[src/rtl/fht_pkg.sv]
// fht_pkg: values shared by the FHT front-end blocks.
//   A_BIT / N_BIT / D_BIT : default bank address width, log2(frame length), sample width
//   loader_state_t        : input loader FSM states
//   bitrev()              : N_BIT-wide bit reversal of a sample index
package fht_pkg;

  localparam int A_BIT = 8;
  localparam int N_BIT = 10;
  localparam int D_BIT = 16;

  typedef enum logic [2:0] {
    WAIT_DONE,
    LOAD,
    FLUSH,
    START,
    WAIT_ACK
  } loader_state_t;

  function automatic logic [N_BIT-1:0] bitrev(input logic [N_BIT-1:0] n);
    logic [N_BIT-1:0] r;
    for (int i = 0; i < N_BIT; i++) begin
      r[i] = n[N_BIT-1-i];
    end
    return r;
  endfunction

endpackage

[src/rtl/fht_bitrev_addr.sv]
// fht_bitrev_addr: maps a natural-order sample index to its bit-reversed
// storage location, split into a one-hot bank select and a bank address.
//   i_idx  in   N_BIT   natural-order sample index
//   o_we   out  4       one-hot bank select, bit b = bank b (low two reversed bits)
//   o_addr out  A_BIT   word address inside the bank (upper reversed bits)
module fht_bitrev_addr #(
  parameter int N_BIT = 10,
  parameter int A_BIT = 8
) (
  input  logic [N_BIT-1:0] i_idx,
  output logic [3:0]       o_we,
  output logic [A_BIT-1:0] o_addr
);

  logic [N_BIT-1:0] w_rev;

  for (genvar gi = 0; gi < N_BIT; gi++) begin : g_rev
    assign w_rev[gi] = i_idx[N_BIT-1-gi];
  end

  assign o_we   = 4'b0001 << w_rev[1:0];
  assign o_addr = w_rev[N_BIT-1:2];

endmodule

[src/rtl/fht_input_loader.sv]
// fht_input_loader: accepts one frame of 2**N_BIT samples over valid/ready,
// writes them bit-reversed into four RAM banks and then pulses start to the
// FHT control. Input is held off until the core reports idle again.
//   iCLK      in   1      clock
//   iRESET    in   1      asynchronous reset, active low
//   iCLR      in   1      synchronous abort of the current frame
//   iDATA     in   D_BIT  input sample
//   iVALID    in   1      iDATA valid
//   oREADY    out  1      sample accepted this cycle when iVALID is high
//   iFHT_RDY  in   1      FHT control idle flag
//   oSTART    out  1      one-cycle start pulse
//   oWE       out  4      one-hot bank write enable
//   oADDR_WR  out  A_BIT  bank write address
//   oDATA_WR  out  D_BIT  bank write data
//   oBUSY     out  1      high whenever the loader is not accepting samples
module fht_input_loader #(
  parameter int A_BIT = fht_pkg::A_BIT,
  parameter int N_BIT = fht_pkg::N_BIT,
  parameter int D_BIT = fht_pkg::D_BIT
) (
  input  logic             iCLK,
  input  logic             iRESET,
  input  logic             iCLR,
  input  logic [D_BIT-1:0] iDATA,
  input  logic             iVALID,
  output logic             oREADY,
  input  logic             iFHT_RDY,
  output logic             oSTART,
  output logic [3:0]       oWE,
  output logic [A_BIT-1:0] oADDR_WR,
  output logic [D_BIT-1:0] oDATA_WR,
  output logic             oBUSY
);

  import fht_pkg::*;

  loader_state_t    r_state;
  loader_state_t    w_state_next;
  logic [N_BIT-1:0] r_cnt;
  logic             r_ready;
  logic             r_busy;
  logic             r_start;
  logic [3:0]       r_we;
  logic [A_BIT-1:0] r_addr;
  logic [D_BIT-1:0] r_data;

  logic             w_xfer;
  logic             w_write;
  logic [3:0]       w_bank_we;
  logic [A_BIT-1:0] w_bank_addr;

  // r_ready mirrors (r_state == LOAD), so it doubles as the accept qualifier
  assign w_xfer  = iVALID & r_ready;
  // an abort on the accepting edge cancels that sample's write
  assign w_write = w_xfer & ~iCLR;

  fht_bitrev_addr #(
    .N_BIT (N_BIT),
    .A_BIT (A_BIT)
  ) u_bitrev_addr (
    .i_idx  (r_cnt),
    .o_we   (w_bank_we),
    .o_addr (w_bank_addr)
  );

  always_comb begin
    w_state_next = r_state;
    if (iCLR) begin
      w_state_next = WAIT_DONE;
    end else begin
      case (r_state)
        WAIT_DONE: if (iFHT_RDY) w_state_next = LOAD;
        LOAD:      if (w_xfer && (&r_cnt)) w_state_next = FLUSH;
        FLUSH:     w_state_next = START;
        START:     w_state_next = WAIT_ACK;
        WAIT_ACK:  if (!iFHT_RDY) w_state_next = WAIT_DONE;
        default:   w_state_next = WAIT_DONE;
      endcase
    end
  end

  always_ff @(posedge iCLK or negedge iRESET) begin
    if (!iRESET) begin
      r_state <= WAIT_DONE;
      r_cnt   <= '0;
      r_ready <= 1'b0;
      r_busy  <= 1'b1;
      r_start <= 1'b0;
      r_we    <= 4'b0000;
      r_addr  <= '0;
      r_data  <= '0;
    end else begin
      r_state <= w_state_next;
      // flag outputs are registered decodes of the next state
      r_ready <= (w_state_next == LOAD);
      r_busy  <= (w_state_next != LOAD);
      r_start <= (w_state_next == START);
      r_we    <= w_write ? w_bank_we : 4'b0000;
      if (w_write) begin
        r_addr <= w_bank_addr;
        r_data <= iDATA;
      end
      // counter is exactly N_BIT wide, so N-1 wraps to 0 at frame end
      if (iCLR) begin
        r_cnt <= '0;
      end else if (w_xfer) begin
        r_cnt <= r_cnt + 1'b1;
      end
    end
  end

  assign oREADY   = r_ready;
  assign oBUSY    = r_busy;
  assign oSTART   = r_start;
  assign oWE      = r_we;
  assign oADDR_WR = r_addr;
  assign oDATA_WR = r_data;

endmodule

[config.mk]
export PLATFORM = ihp-sg13g2
export DESIGN_NAME = fht_input_loader
export DESIGN_NICKNAME = d
export VERILOG_FILES = /design/src/rtl/fht_pkg.sv /design/src/rtl/fht_bitrev_addr.sv /design/src/rtl/fht_input_loader.sv
export SDC_FILE = /design/constraint.sdc
export NUM_CORES = 1
export LEC_CHECK = 0
export BUFFER_PORTS_ARGS = -buffer_cell sg13g2_buf_2
export CAP_MARGIN = 0
export CORE_MARGIN = 17
export CORE_UTILIZATION = 35
export DETAILED_ROUTE_END_ITERATION = 12
export HOLD_SLACK_MARGIN = 0.02
export PLACE_DENSITY = 0.69
export SETUP_SLACK_MARGIN = 0.4
export SYNTH_ARGS = -nofsm -noshare
export SYNTH_HDL_FRONTEND = slang
export SYNTH_HIERARCHICAL = 1
export SYNTH_SLANG_ARGS = --single-unit
export TNS_END_PERCENT = 10
[constraint.sdc]
create_clock -name iCLK -period 1.3 [get_ports iCLK]
set_clock_uncertainty 0.15 [all_clocks]
set_input_delay 0.195 -clock iCLK [delete_from_list [all_inputs] [get_ports iCLK]]
set_output_delay 0.195 -clock iCLK [all_outputs]
set_load 0.005 [all_outputs]
== After elaboration in Yosys (flattened, before gate mapping) ==
Index checks and enable logic that the tools add are counted.
Storage, ports and cells
  register bits: 44
  bits in latches: 0
  RAM bits: 0
  memory bits (read-only): 0
  output and inout bits: 31
  word-level logic and storage cells: 32
  memories: 0
Cells by class
  $add $sub $neg: 1
  $mul: 0
  div/mod/pow operators: 0
  order comparisons: 0
  eq/ne operators: 7
  shift-type cells: 1
  multiplexer cells: 8
  bitwise gates (word level): 3
  reduce and logical (&&, ||, !) cells: 4
Operator list (number)
  two-way mux 10 bit: 2
  case mux 3 bit (5 select lines): 1
  two-way mux 3 bit: 4
  adder 10 x 1 -> 10 bit, second input constant: 1
  AND reduction 10 bit: 1
  == test 3 x 2 -> 1 bit, second input constant: 3
  == test 3 x 1 -> 1 bit, second input constant: 2
  two-way mux 4 bit: 1
  << shifter 1 x 2 -> 4 bit, first input constant: 1
  == test 3 bit, second input constant: 1
  logical NOT 3 bit: 1
  != test 3 x 1 -> 1 bit, second input constant: 1
  AND 1 bit: 2
  nonzero test 2 bit: 1
  logical AND 1 bit: 1
  NOT 1 bit: 1

== Logic depth before layout (Yosys ltp) ==
Gate-level depths: netlist of run 1.
  depth in word-level cells: 6
  gate-level depth with buffers: 5
  depth with buffers taken out: 3

== Cells and area by module ==
Netlist of run 1, hierarchy kept.
Modules (own cells, without submodules)
  fht_input_loader: instances 1, cells each 139, area an instance 3282.2 um^2
  fht_bitrev_addr: instances 1, cells each 12, area an instance 92.5 um^2

== Worst setup path before layout of run 1 ==
Ideal clock, no wire load.
  kind: register to register
  start: register r_cnt[2]
  end: register r_state[1]
  library setup time: 0.118 ns
  arrival: 0.838 ns
  data required time: 1.032 ns
  setup slack: 0.194 ns
  stages on the path, launching flop included: 4
  buffers on the path: 0
  clock period less this slack: 1.106 ns
  path through: dfrbpq_1 > nand4_1 > nor4_2 > a21o_1
Between the ends
  cells in the longest elaborated chain, start to end: 5
Ends and longest elaborated chain
  from (decl): RTL line fht_input_loader.sv:39  | logic [N_BIT-1:0] r_cnt;
  from (signal assigned): RTL line fht_input_loader.sv:107  | r_cnt <= r_cnt + 1'b1;
  AND reduction 10 bit: RTL line fht_input_loader.sv:73  | LOAD: if (w_xfer && (&r_cnt)) w_state_next = FLUSH;
  logical AND 1 bit: RTL line fht_input_loader.sv:73
  two-way mux 3 bit: RTL line fht_input_loader.sv:73
  case mux 3 bit (5 select lines): RTL line fht_input_loader.sv:71  | case (r_state)
  two-way mux 3 bit: RTL line fht_input_loader.sv:68  | if (iCLR) begin
  net w_state_next[1]: RTL line fht_input_loader.sv:38  | loader_state_t w_state_next;
  to (signal assigned): RTL line fht_input_loader.sv:93  | r_state <= w_state_next;
  to (decl): RTL line fht_input_loader.sv:37  | loader_state_t r_state;
The timed path passes the listed nets, and every way through them passes these cells.
A chain may end at the register's enable or synchronous reset.

== Final worst setup path of run 1 ==
  start: register r_cnt[5]
  end: register r_state[1]
The elaborated chain is that of the path after synthesis.

==> metrics.cfg, run 1 <==
[power_and_ir_drop]
p_leak_nw=317.9
max-vdd-ir-drop_mv=3.155
p_per_area_nw_per_um2=642.9

[timing]
setup_viol=0
whs_ps=61.43
tightest_slew_ps=219.5
period_needed_ps=1078
fmax_mhz=928.0
drv_fanout=0
rsz0062_at_grt=yes
hold_viol=0
layout_setup_ws_ps=222.4
slew_viol_final=0
fin_crit_sh_pct=82.89
slew_headroom_pct=91.25
final.setup.tns_ps=0

[finish]
utilization_pct=49.30
nNetsFinal=275
drive_gt1_share_pct=32.95
syn2layout_area_growth_pct=34.52
n_antenna_cell=0
num-fill-cells=536
fin_area_um2=4540

[logic_synthesis]
synth_xor_area_share_pct=1.290
synth_comb_area_leader=multiplexers
yosysSeqAreaShare_pct=63.87
ys.flop_type=dfrbpq_1
syn_area_um2=3375
syn-num-nets=172
yosys-mux-area-fraction_pct=15.05
synth_seq_cells=44
yosysWarnings=4
yosys.area_share.simple_pct=11.99
syn_inst=151
synth-compound-area-share_pct=3.602
syn_avg_cell_area_um2=22.35
synth_area_leader_cell=dfrbpq_1
post_synth_num_cell_types=21
synth_commonest_cells=44 x dfrbpq_1, 28 x mux2_1, 10 x buf_1, 10 x nor2_1, 7 x and2_1
yosysMostFrequentCell=dfrbpq_1
synth_top_area_share_pct=63.87
synth_area_leaders=dfrbpq_1 64%, mux2_1 15%, buf_1 2.2%

[flow_run]
cap_viol_max_count=0

[route]
route.metal3.wl_mm=2.619
vias=1349
drtIter0Drc=61
first_pass_iters=4
routed.top_layer=Metal4
drc=0
wl_mm=6.183
vias_per_cell=5.229
wl_per_cell_um=23.97
antenna_left=0
wl_metal2_mm=3.502
route.metal4.wl_um=62

[worst_setup_path]
cp-start-kind=register
timing.rr.end=r_state[1]
crit_family=simple AND/OR/NAND/NOR gates
cpPeakStageDelay_ps=210
cp_max_fo=6
cp.arrival_ps=1040
crit_type=register to register
regToRegStartpoint=r_cnt[5]
worstPathRequired_ps=1260
worst-path-buf-inv=1
cp_cell_sequence=nand4_1 -> buf_2 -> nor4_2 -> a21o_1
r2r_slack_ps=220
end_kind=register
cpMaxStageDelayCell=nor4_2
r2r_cells=4

[global_route]
grt-ovfl-total=0
grt.total_usage_pct=5.069
grt_pass1_vias=1427
antenna_found_initial=0
grt_max_degree=9
grt_pass1_wl_mm=9.504

[floorplan]
die_area_um2=17480
die_w_um=132.2
dieHeight_um=132.2
taps=0
ios=52
start_util_pct=36.65
core_area_um2=9208
rows=25

[placed_design]
dpl_worst_slack_ps=108.0
gp_congestion=0.4611
io_buffer_count=51
dpl_cell_area_um2=3890
dp_hpwl_mm=4.160

[clocking]
cts-htree-levels=3
clk_pin_slew_ps=50
clk_latency_ps=230
ctsLongestPathBuffers=2
cts_root_buf=buf_4
cts_tree=done
cts-buffers-inserted=9
cts_sinks=44

[worst_hold_path]
holdCritPathClass=input port to async pin

[run_status]
status=finished, final reports clean

worst max path at each step:
| stage | startpoint | to | slack [ps] | depth (start not counted) |
|---|---|---|---|---|
| after floorplan | r_cnt[3] | r_state[1] | 270 | 3 |
| after global routing | oREADY | r_cnt[8] | 180 | 5 |
| final | r_cnt[5] | r_state[1] | 220 | 4 |
| after global placement | iVALID | r_state[1] | 130 | 5 |
| after CTS | r_cnt[1] | r_state[1] | 210 | 4 |
| after detailed placement | iVALID | r_state[1] | 110 | 5 |
flip-flops by register name, indices dropped and copies added (netlist names):
| register | cells |
|---|---|
| oBUSY | 1 |
| oSTART | 1 |
| r_state | 3 |
| oWE | 4 |
| oREADY | 1 |
| oADDR_WR | 8 |
| oDATA_WR | 16 |
| r_cnt | 10 |
per-layer routing:
layer	vias to the layer above	GRT usage [%]
Metal5	-	0
Metal4	0	0
Metal3	10	7.737
Metal2	577	13.21
Metal1	762	-
cell type report:
class | instances | area, um^2 | share of cell area [%]
flip-flops and latches | 44 | 2168 | 47.76
inverters | 6 | 32.66 | 0.7194
repair buffers | 106 | 1067 | 23.50
clock inverters | 4 | 21.77 | 0.4796
multi-input cells | 87 | 1105 | 24.34
clock buffers | 11 | 145.2 | 3.197
through the flow:
| step | instances | power, mW |
|---|---|---|
| 2_1_floorplan | 151 | 2.166 |
| 3_3_place_gp | 207 | 2.316 |
| 3_5_place_dp | 207 | 2.322 |
| 4_1_cts | 250 | 2.943 |
| 5_1_grt | 258 | 3.040 |
| 6_report | 258 | 2.919 |
cell usage in the layout, fill, tap and decap left out, types with 2 or more instances in the layout:
master         netlist  layout
buf_2                4      61
dfrbpq_1            44      37
inv_1                6      10
nor3_1               5       3
nand3_1              4       4
nor3_2               0       2
nor2_1              10       9
mux2_1              28      28
o21ai_1              6       6
and2_1               7       7
buf_1               10      27
dfrbpq_2             0       7
dlygate4sd3_1        0      18
nand4_1              3       3
buf_4                0      10
a21oi_1              6       5
nand2_1              3       2
nand3b_1             3       3
nor2b_1              5       5
xor2_1               2       2
kinds of logic after synthesis:
kind of cell,count (synthesis)
DFF,44
and+or+nand+nor,43
muxes,28
buffers and inverters,20
AOI/OAI and AO/OA,13
xor gates and xnor gates,3
what timing repair did:
action                                  in CTS  in global routing
gates resized for setup                      8                  9
hold endpoints to repair                    17                  0
gates cloned                                 0                  0
setup buffers                               10                  8
hold buffers                                18                  0
pin swaps                                    5                  7
endpoints found under the setup margin      41                 45
report_power, final:
part           internal (mW)  total [mW]  switching (mW)
sequential              2.00        2.04          0.0432
clock                  0.281       0.578           0.297
combinational          0.191       0.300           0.109
No activity file was read; power rests on OpenSTA's default activity.
==> inputs of run 2 (changes only) <==
==> constraint.sdc (replaced) <==
create_clock -name iCLK -period 1 [get_ports iCLK]
set_clock_uncertainty 0.15 [all_clocks]
set_input_delay 0.15 -clock iCLK [delete_from_list [all_inputs] [get_ports iCLK]]
set_output_delay 0.15 -clock iCLK [all_outputs]
set_load 0.005 [all_outputs]
==> run 2 against run 1 <==
The run now ends with negative hold slack, negative setup slack unresolved. Worst hold slack lost 100 ps. Sequential cell count is the same. Die area is the same. Clock power grew 34%. Maximum frequency grew 3.5%. First-iteration DRC count shrank 4.9%. Routed wire length shrank 6.0%. Combinational power grew 28%. Global-route usage shrank 0.19 points. Critical path type unchanged. Largest cell class unchanged.
==> metrics.cfg, run 2 (same netlist as run 1, synthesis figures left out) <==
[run_status]
status=complete, but fails checks  ; was finished, final reports clean
violations=negative hold slack, negative setup slack

[finish]
final_cell_mix=52 x buf_2, 31 x dfrbpq_1, 28 x mux2_1  ; was 61 x buf_2, 37 x dfrbpq_1, 28 x mux2_1
drive_gt1_share_pct=39.51  ; was 32.95%
largest_register_ffs=16  ; unchanged
n_antenna_cell=0  ; unchanged
nNetsFinal=259  ; was 275
layout_commonest_cell=buf_2  ; unchanged
stdcell_count=243  ; was 258
syn2layout_area_growth_pct=33.82  ; was 34.52%

[worst_setup_path]
end_kind=register  ; unchanged
cp.arrival_ps=1000  ; was 1040 ps
worstPathRequired_ps=960  ; was 1260 ps
crit_type=register to register  ; unchanged
cp-start-kind=register  ; unchanged
cp_max_fo=5  ; was 6

[placed_design]
gp_congestion=0.4551  ; was 0.4611
post-place-cells=219  ; was 207
io_buffer_count=51  ; unchanged
dp_hpwl_mm=4.345  ; was 4.160 mm

[power_and_ir_drop]
p_leak_nw=325.7  ; was 317.9 nW
p_per_area_nw_per_um2=846.8  ; was 642.9 nW/um^2
clkPwrFrac_pct=20.3  ; was 19.8%
max-vdd-ir-drop_mv=5.160  ; was 3.155 mV
p_seq_share_pct=69.7  ; was 69.9%
finalPower_mw=3.824  ; was 2.919 mW
sw_frac_of_total_pct=15.55  ; was 15.39%
power_frac_comb_pct=10.1  ; was 10.3%
switchingPower_mw=0.5945  ; was 0.4492 mW
p_int_mw=3.229  ; was 2.469 mW

[floorplan]
die_w_um=132.2  ; unchanged
die_area_um2=17480  ; unchanged
ios=52  ; unchanged
rows=25  ; unchanged
core_area_um2=9208  ; unchanged
dieHeight_um=132.2  ; unchanged
taps=0  ; unchanged
start_util_pct=36.65  ; unchanged

[timing]
whs_ps=-40.84  ; was 61.43 ps
period_needed_ps=1041  ; was 1078 ps
tightest_slew_ps=194.4  ; was 219.5 ps
final.setup.tns_ps=-298.9  ; was 0 ps
hold_viol=17  ; was 0
rsz0062_at_grt=yes  ; unchanged
slew_headroom_pct=92.25  ; was 91.25%
drv_fanout=0  ; unchanged
fin_crit_sh_pct=104.1  ; was 82.89%
fmax_mhz=960.6  ; was 928.0 MHz
setup_viol=29  ; was 0
layout_setup_ws_ps=-41.03  ; was 222.4 ps
slew_viol_final=0  ; unchanged

[flow_run]
cap_viol_max_count=0  ; unchanged

[worst_hold_path]
holdCritPathClass=input port to register  ; was input port to async pin

[global_route]
grt_pass1_wl_mm=9.295  ; was 9.504 mm
grt-ovfl-total=0  ; unchanged
antenna_found_initial=0  ; unchanged
grt_pass1_vias=1404  ; was 1427
grt.total_usage_pct=4.883  ; was 5.069%
grt_max_degree=9  ; unchanged

[clocking]
ctsLongestPathBuffers=2  ; unchanged
cts_root_buf=buf_4  ; unchanged
cts_tree=done  ; unchanged
clk_pin_slew_ps=50  ; about the same
cts_sinks=44  ; unchanged
clk_latency_ps=230  ; about the same
cts-buffers-inserted=9  ; unchanged
cts-htree-levels=3  ; unchanged

[route]
drc=0  ; unchanged
vias_per_cell=5.362  ; was 5.229
drtIter0Drc=58  ; was 61
antenna_left=0  ; unchanged
first_pass_iters=4  ; unchanged
wl_per_cell_um=23.93  ; was 23.97 um
vias=1303  ; was 1349
wl_mm=5.814  ; was 6.183 mm

## run 2: critical path, stage by stage (launching register included)
cell,delay [ps]
dfrbpq_2,200
nand4_1,110
buf_4,110
nor4_2,200
a21o_1,150
## run 2: worst paths after layout
check	start	cells past startpoint	end	slack, ps
hold reg to reg	oDATA_WR[3]	1	oDATA_WR[3]	170
hold / removal	iDATA[0]	2	oDATA_WR[0]	-40
setup / recovery	r_cnt[1]	4	r_state[1]	-40
setup reg to reg	r_cnt[1]	4	r_state[1]	-40
min in group asynchronous	iRESET	1	oBUSY	20
max in group asynchronous	iRESET	3	r_cnt[6]	430
## run 2: power groups by stage
stage                     clock (mW)  combinational (mW)  sequential, mW
after global placement             0               0.368            2.67
after CTS                      0.807               0.387            2.65
final                          0.776               0.385            2.66
after detailed placement           0               0.370            2.68
after global routing           0.872               0.424            2.68
after floorplan                    0               0.133            2.68
## run 2: layout make-up
type,instances,area [um^2]
Fill cell,519,4692
Sequential cell,44,2179
Multi-Input combinational cell,87,1114
Timing Repair Buffer,90,1014
Clock buffer,12,152.4
Inverter,6,34.47
Clock inverter,4,21.77
## run 2: what timing repair did
action,in CTS,in global routing
hold endpoints to repair,23,24
setup buffers,5,3
gates resized for setup,9,13
pin swaps,19,10
setup endpoints to repair,82,75
## run 2: routing by layer
metal   wire length (um)  global-route usage [%]  share of wire, %
Metal2              3163                   11.71                54
Metal5                 0                       0                 0
Metal3              2622                   8.224                45
Metal4                28                       0              0.48
## run 2: stage by stage
stage,utilization (%),instance area (um^2),setup slack [ps]
CTS,48.10,4429,-44.65
detailed placement,44.97,4140,-82.05
finish,49.04,4516,-41.03
global route,49.04,4516,-115.7
global placement,44.97,4140,-69.77
floorplan,-,3446,-27.22
==> inputs of run 3 (changes only) <==
--- a/config.mk
+++ b/config.mk
@@ -11,7 +11,7 @@
 export CORE_UTILIZATION = 35
 export DETAILED_ROUTE_END_ITERATION = 12
 export HOLD_SLACK_MARGIN = 0.02
-export PLACE_DENSITY = 0.69
+export PLACE_DENSITY = 0.54
 export SETUP_SLACK_MARGIN = 0.4
 export SYNTH_ARGS = -nofsm -noshare
 export SYNTH_HDL_FRONTEND = slang
==> run 3 against run 2 <==
The run still ends with negative hold slack, negative setup slack unresolved. Die area did not move. Total power down 0.94%. Clock-buffer cell count decreased by 3. Maximum frequency shrank 0.44%. Global-route usage is 0.16 points higher. Sequential cell count stayed put. Critical endpoint is now r_cnt[7].
==> metrics.cfg, run 3 (same netlist as run 1, synthesis figures left out) <==
[run_status]
status=complete, but fails checks  ; unchanged
violations=negative hold slack, negative setup slack  ; unchanged

[clocking]
cts_sinks=44  ; unchanged
cts_tree=done  ; unchanged
clk_latency_ps=230  ; about the same
cts_root_buf=buf_4  ; unchanged
cts-buffers-inserted=9  ; unchanged
cts-htree-levels=3  ; unchanged
clk_pin_slew_ps=50  ; about the same
ctsLongestPathBuffers=2  ; unchanged

[worst_setup_path]
cp-start-kind=register  ; unchanged
cpMaxStageDelayCell=dfrbpq_2  ; unchanged
end_kind=register  ; unchanged
cp_max_fo=4  ; was 5
cp_cell_sequence=nand4_1 -> buf_4 -> buf_1 -> nor3_2 -> mux2_1  ; was nand4_1 -> buf_4 -> nor4_2 -> a21o_1
cp.arrival_ps=1010  ; was 1000 ps
r2r_cells=5  ; was 4
regToRegStartpoint=r_cnt[2]  ; was r_cnt[1]
cp-startpoint=r_cnt[2]  ; was r_cnt[1]
timing.rr.end=r_cnt[7]  ; was r_state[1]
crit_end=r_cnt[7]  ; was r_state[1]
crit_type=register to register  ; unchanged
worstPathRequired_ps=960  ; about the same
cpPeakStageDelay_ps=200  ; about the same
r2r_slack_ps=-50  ; was -40 ps

[global_route]
grt_pass1_vias=1391  ; was 1404
grt.total_usage_pct=5.045  ; was 4.883%
grt_pass1_wl_mm=9.324  ; was 9.295 mm
antenna_found_initial=0  ; unchanged
grt_max_degree=9  ; unchanged
grt-ovfl-total=0  ; unchanged

[route]
route.metal4.wl_um=36  ; was 28 um
drc=0  ; unchanged
route.metal3.wl_mm=2.585  ; was 2.622 mm
routed.top_layer=Metal4  ; unchanged
wl_metal2_mm=3.524  ; was 3.163 mm
wl_mm=6.146  ; was 5.814 mm
drtIter0Drc=67  ; was 58
antenna_left=0  ; unchanged
vias=1284  ; was 1303
first_pass_iters=4  ; unchanged
wl_per_cell_um=25.82  ; was 23.93 um
vias_per_cell=5.395  ; was 5.362

[finish]
n_antenna_cell=0  ; unchanged
multiInputGateArea_um2=1100  ; was 1114 um^2
final_cell_mix=53 x buf_2, 28 x mux2_1, 28 x dfrbpq_1  ; was 52 x buf_2, 31 x dfrbpq_1, 28 x mux2_1
seq_area_um2=2185  ; was 2179 um^2
num-fill-cells=514  ; was 519
syn2layout_area_growth_pct=35.54  ; was 33.82%
largest_register_ffs=16  ; unchanged
nNetsFinal=257  ; was 259
drive_gt1_share_pct=42.86  ; was 39.51%
utilization_pct=49.67  ; was 49.04%
layout_commonest_cell=buf_2  ; unchanged

[placed_design]
io_buffer_count=51  ; unchanged
dp_hpwl_mm=4.733  ; was 4.345 mm
gp_congestion=0.4516  ; was 0.4551
dpl_worst_slack_ps=-92.23  ; was -82.05 ps

[worst_hold_path]
holdCritPathClass=input port to register  ; unchanged

[timing]
hold_viol=19  ; was 17
setup_viol=7  ; was 29
rsz0062_at_grt=yes  ; unchanged
drv_fanout=0  ; unchanged
tightest_slew_ps=189.7  ; was 194.4 ps
slew_viol_final=0  ; unchanged
period_needed_ps=1046  ; was 1041 ps
layout_setup_ws_ps=-45.60  ; was -41.03 ps
slew_headroom_pct=92.43  ; was 92.25%
fin_crit_sh_pct=104.6  ; was 104.1%
fmax_mhz=956.4  ; was 960.6 MHz
whs_ps=-37.49  ; was -40.84 ps

[power_and_ir_drop]
p_leak_nw=326.0  ; was 325.7 nW
max-vdd-ir-drop_mv=6.198  ; was 5.160 mV
p_per_area_nw_per_um2=828.2  ; was 846.8 nW/um^2

[floorplan]
ios=52  ; unchanged
die_w_um=132.2  ; unchanged
die_area_um2=17480  ; unchanged
taps=0  ; unchanged
core_area_um2=9208  ; unchanged
rows=25  ; unchanged
start_util_pct=36.65  ; unchanged
dieHeight_um=132.2  ; unchanged

[flow_run]
cap_viol_max_count=0  ; unchanged

==> run 3: changes by cell type in the layout (fill, tap and decap cells not counted), sizes merged <==
cell	before	now
buf	102	97
==> run 3: how the worst min path moves through the flow <==
stage	endpoint	slack, ps	depth (start not counted)	start
after floorplan	oADDR_WR[0]	100	0	iRESET
after global placement	oDATA_WR[13]	160	1	oDATA_WR[13]
after detailed placement	oADDR_WR[7]	160	1	oADDR_WR[7]
after CTS	oDATA_WR[15]	-50	2	iDATA[15]
after global routing	oDATA_WR[4]	-60	2	iDATA[4]
final	oDATA_WR[4]	-40	2	iDATA[4]
==> run 3: worst max-delay path, delay by kind of cell (launching register included) <==
family        cells  cell delay, ps
flops             1             200
buf+inv           2             200
simple gates      2             220
mux               1             170
==> run 3: layout make-up <==
type / count / area share, %
Sequential cell: 44 / 47.76
Timing Repair Buffer: 88 / 24.12
Multi-Input combinational cell: 87 / 24.04
Clock buffer: 9 / 2.856
Inverter: 6 / 0.7537
Clock inverter: 4 / 0.4760
==> run 3: report_power, final <==
part	total [mW]	switching [mW]	internal, mW
Sequential	2.67	0.0595	2.61
Combinational	0.397	0.143	0.254
Clock	0.719	0.376	0.342
==> run 3: metal layers <==
layer,GRT usage [%],up-vias
Metal1,-,719
Metal4,0,0
Metal2,13.24,557
Metal3,7.636,8
Metal5,0,-
==> run 3: timing repair <==
item,in CTS,in global routing
hold endpoints to repair,21,22
resized for setup,23,14
setup buffers,4,2
pin swaps,18,6
setup endpoints to repair,75,75
==> run 3: stage by stage <==
step	hold WS [ps]	cells	total power [mW]	cell area, um^2	setup TNS [ps]
3_5_place_dp	158.9	219	3.051	4081	-2052
2_1_floorplan	97.01	151	2.813	3446	-106.1
3_3_place_gp	157.6	219	3.036	4081	-2030
6_report	-37.49	238	3.788	4574	-174.4
5_1_grt	-61.74	238	3.929	4574	-1052
4_1_cts	-47.40	236	3.811	4491	-68.11
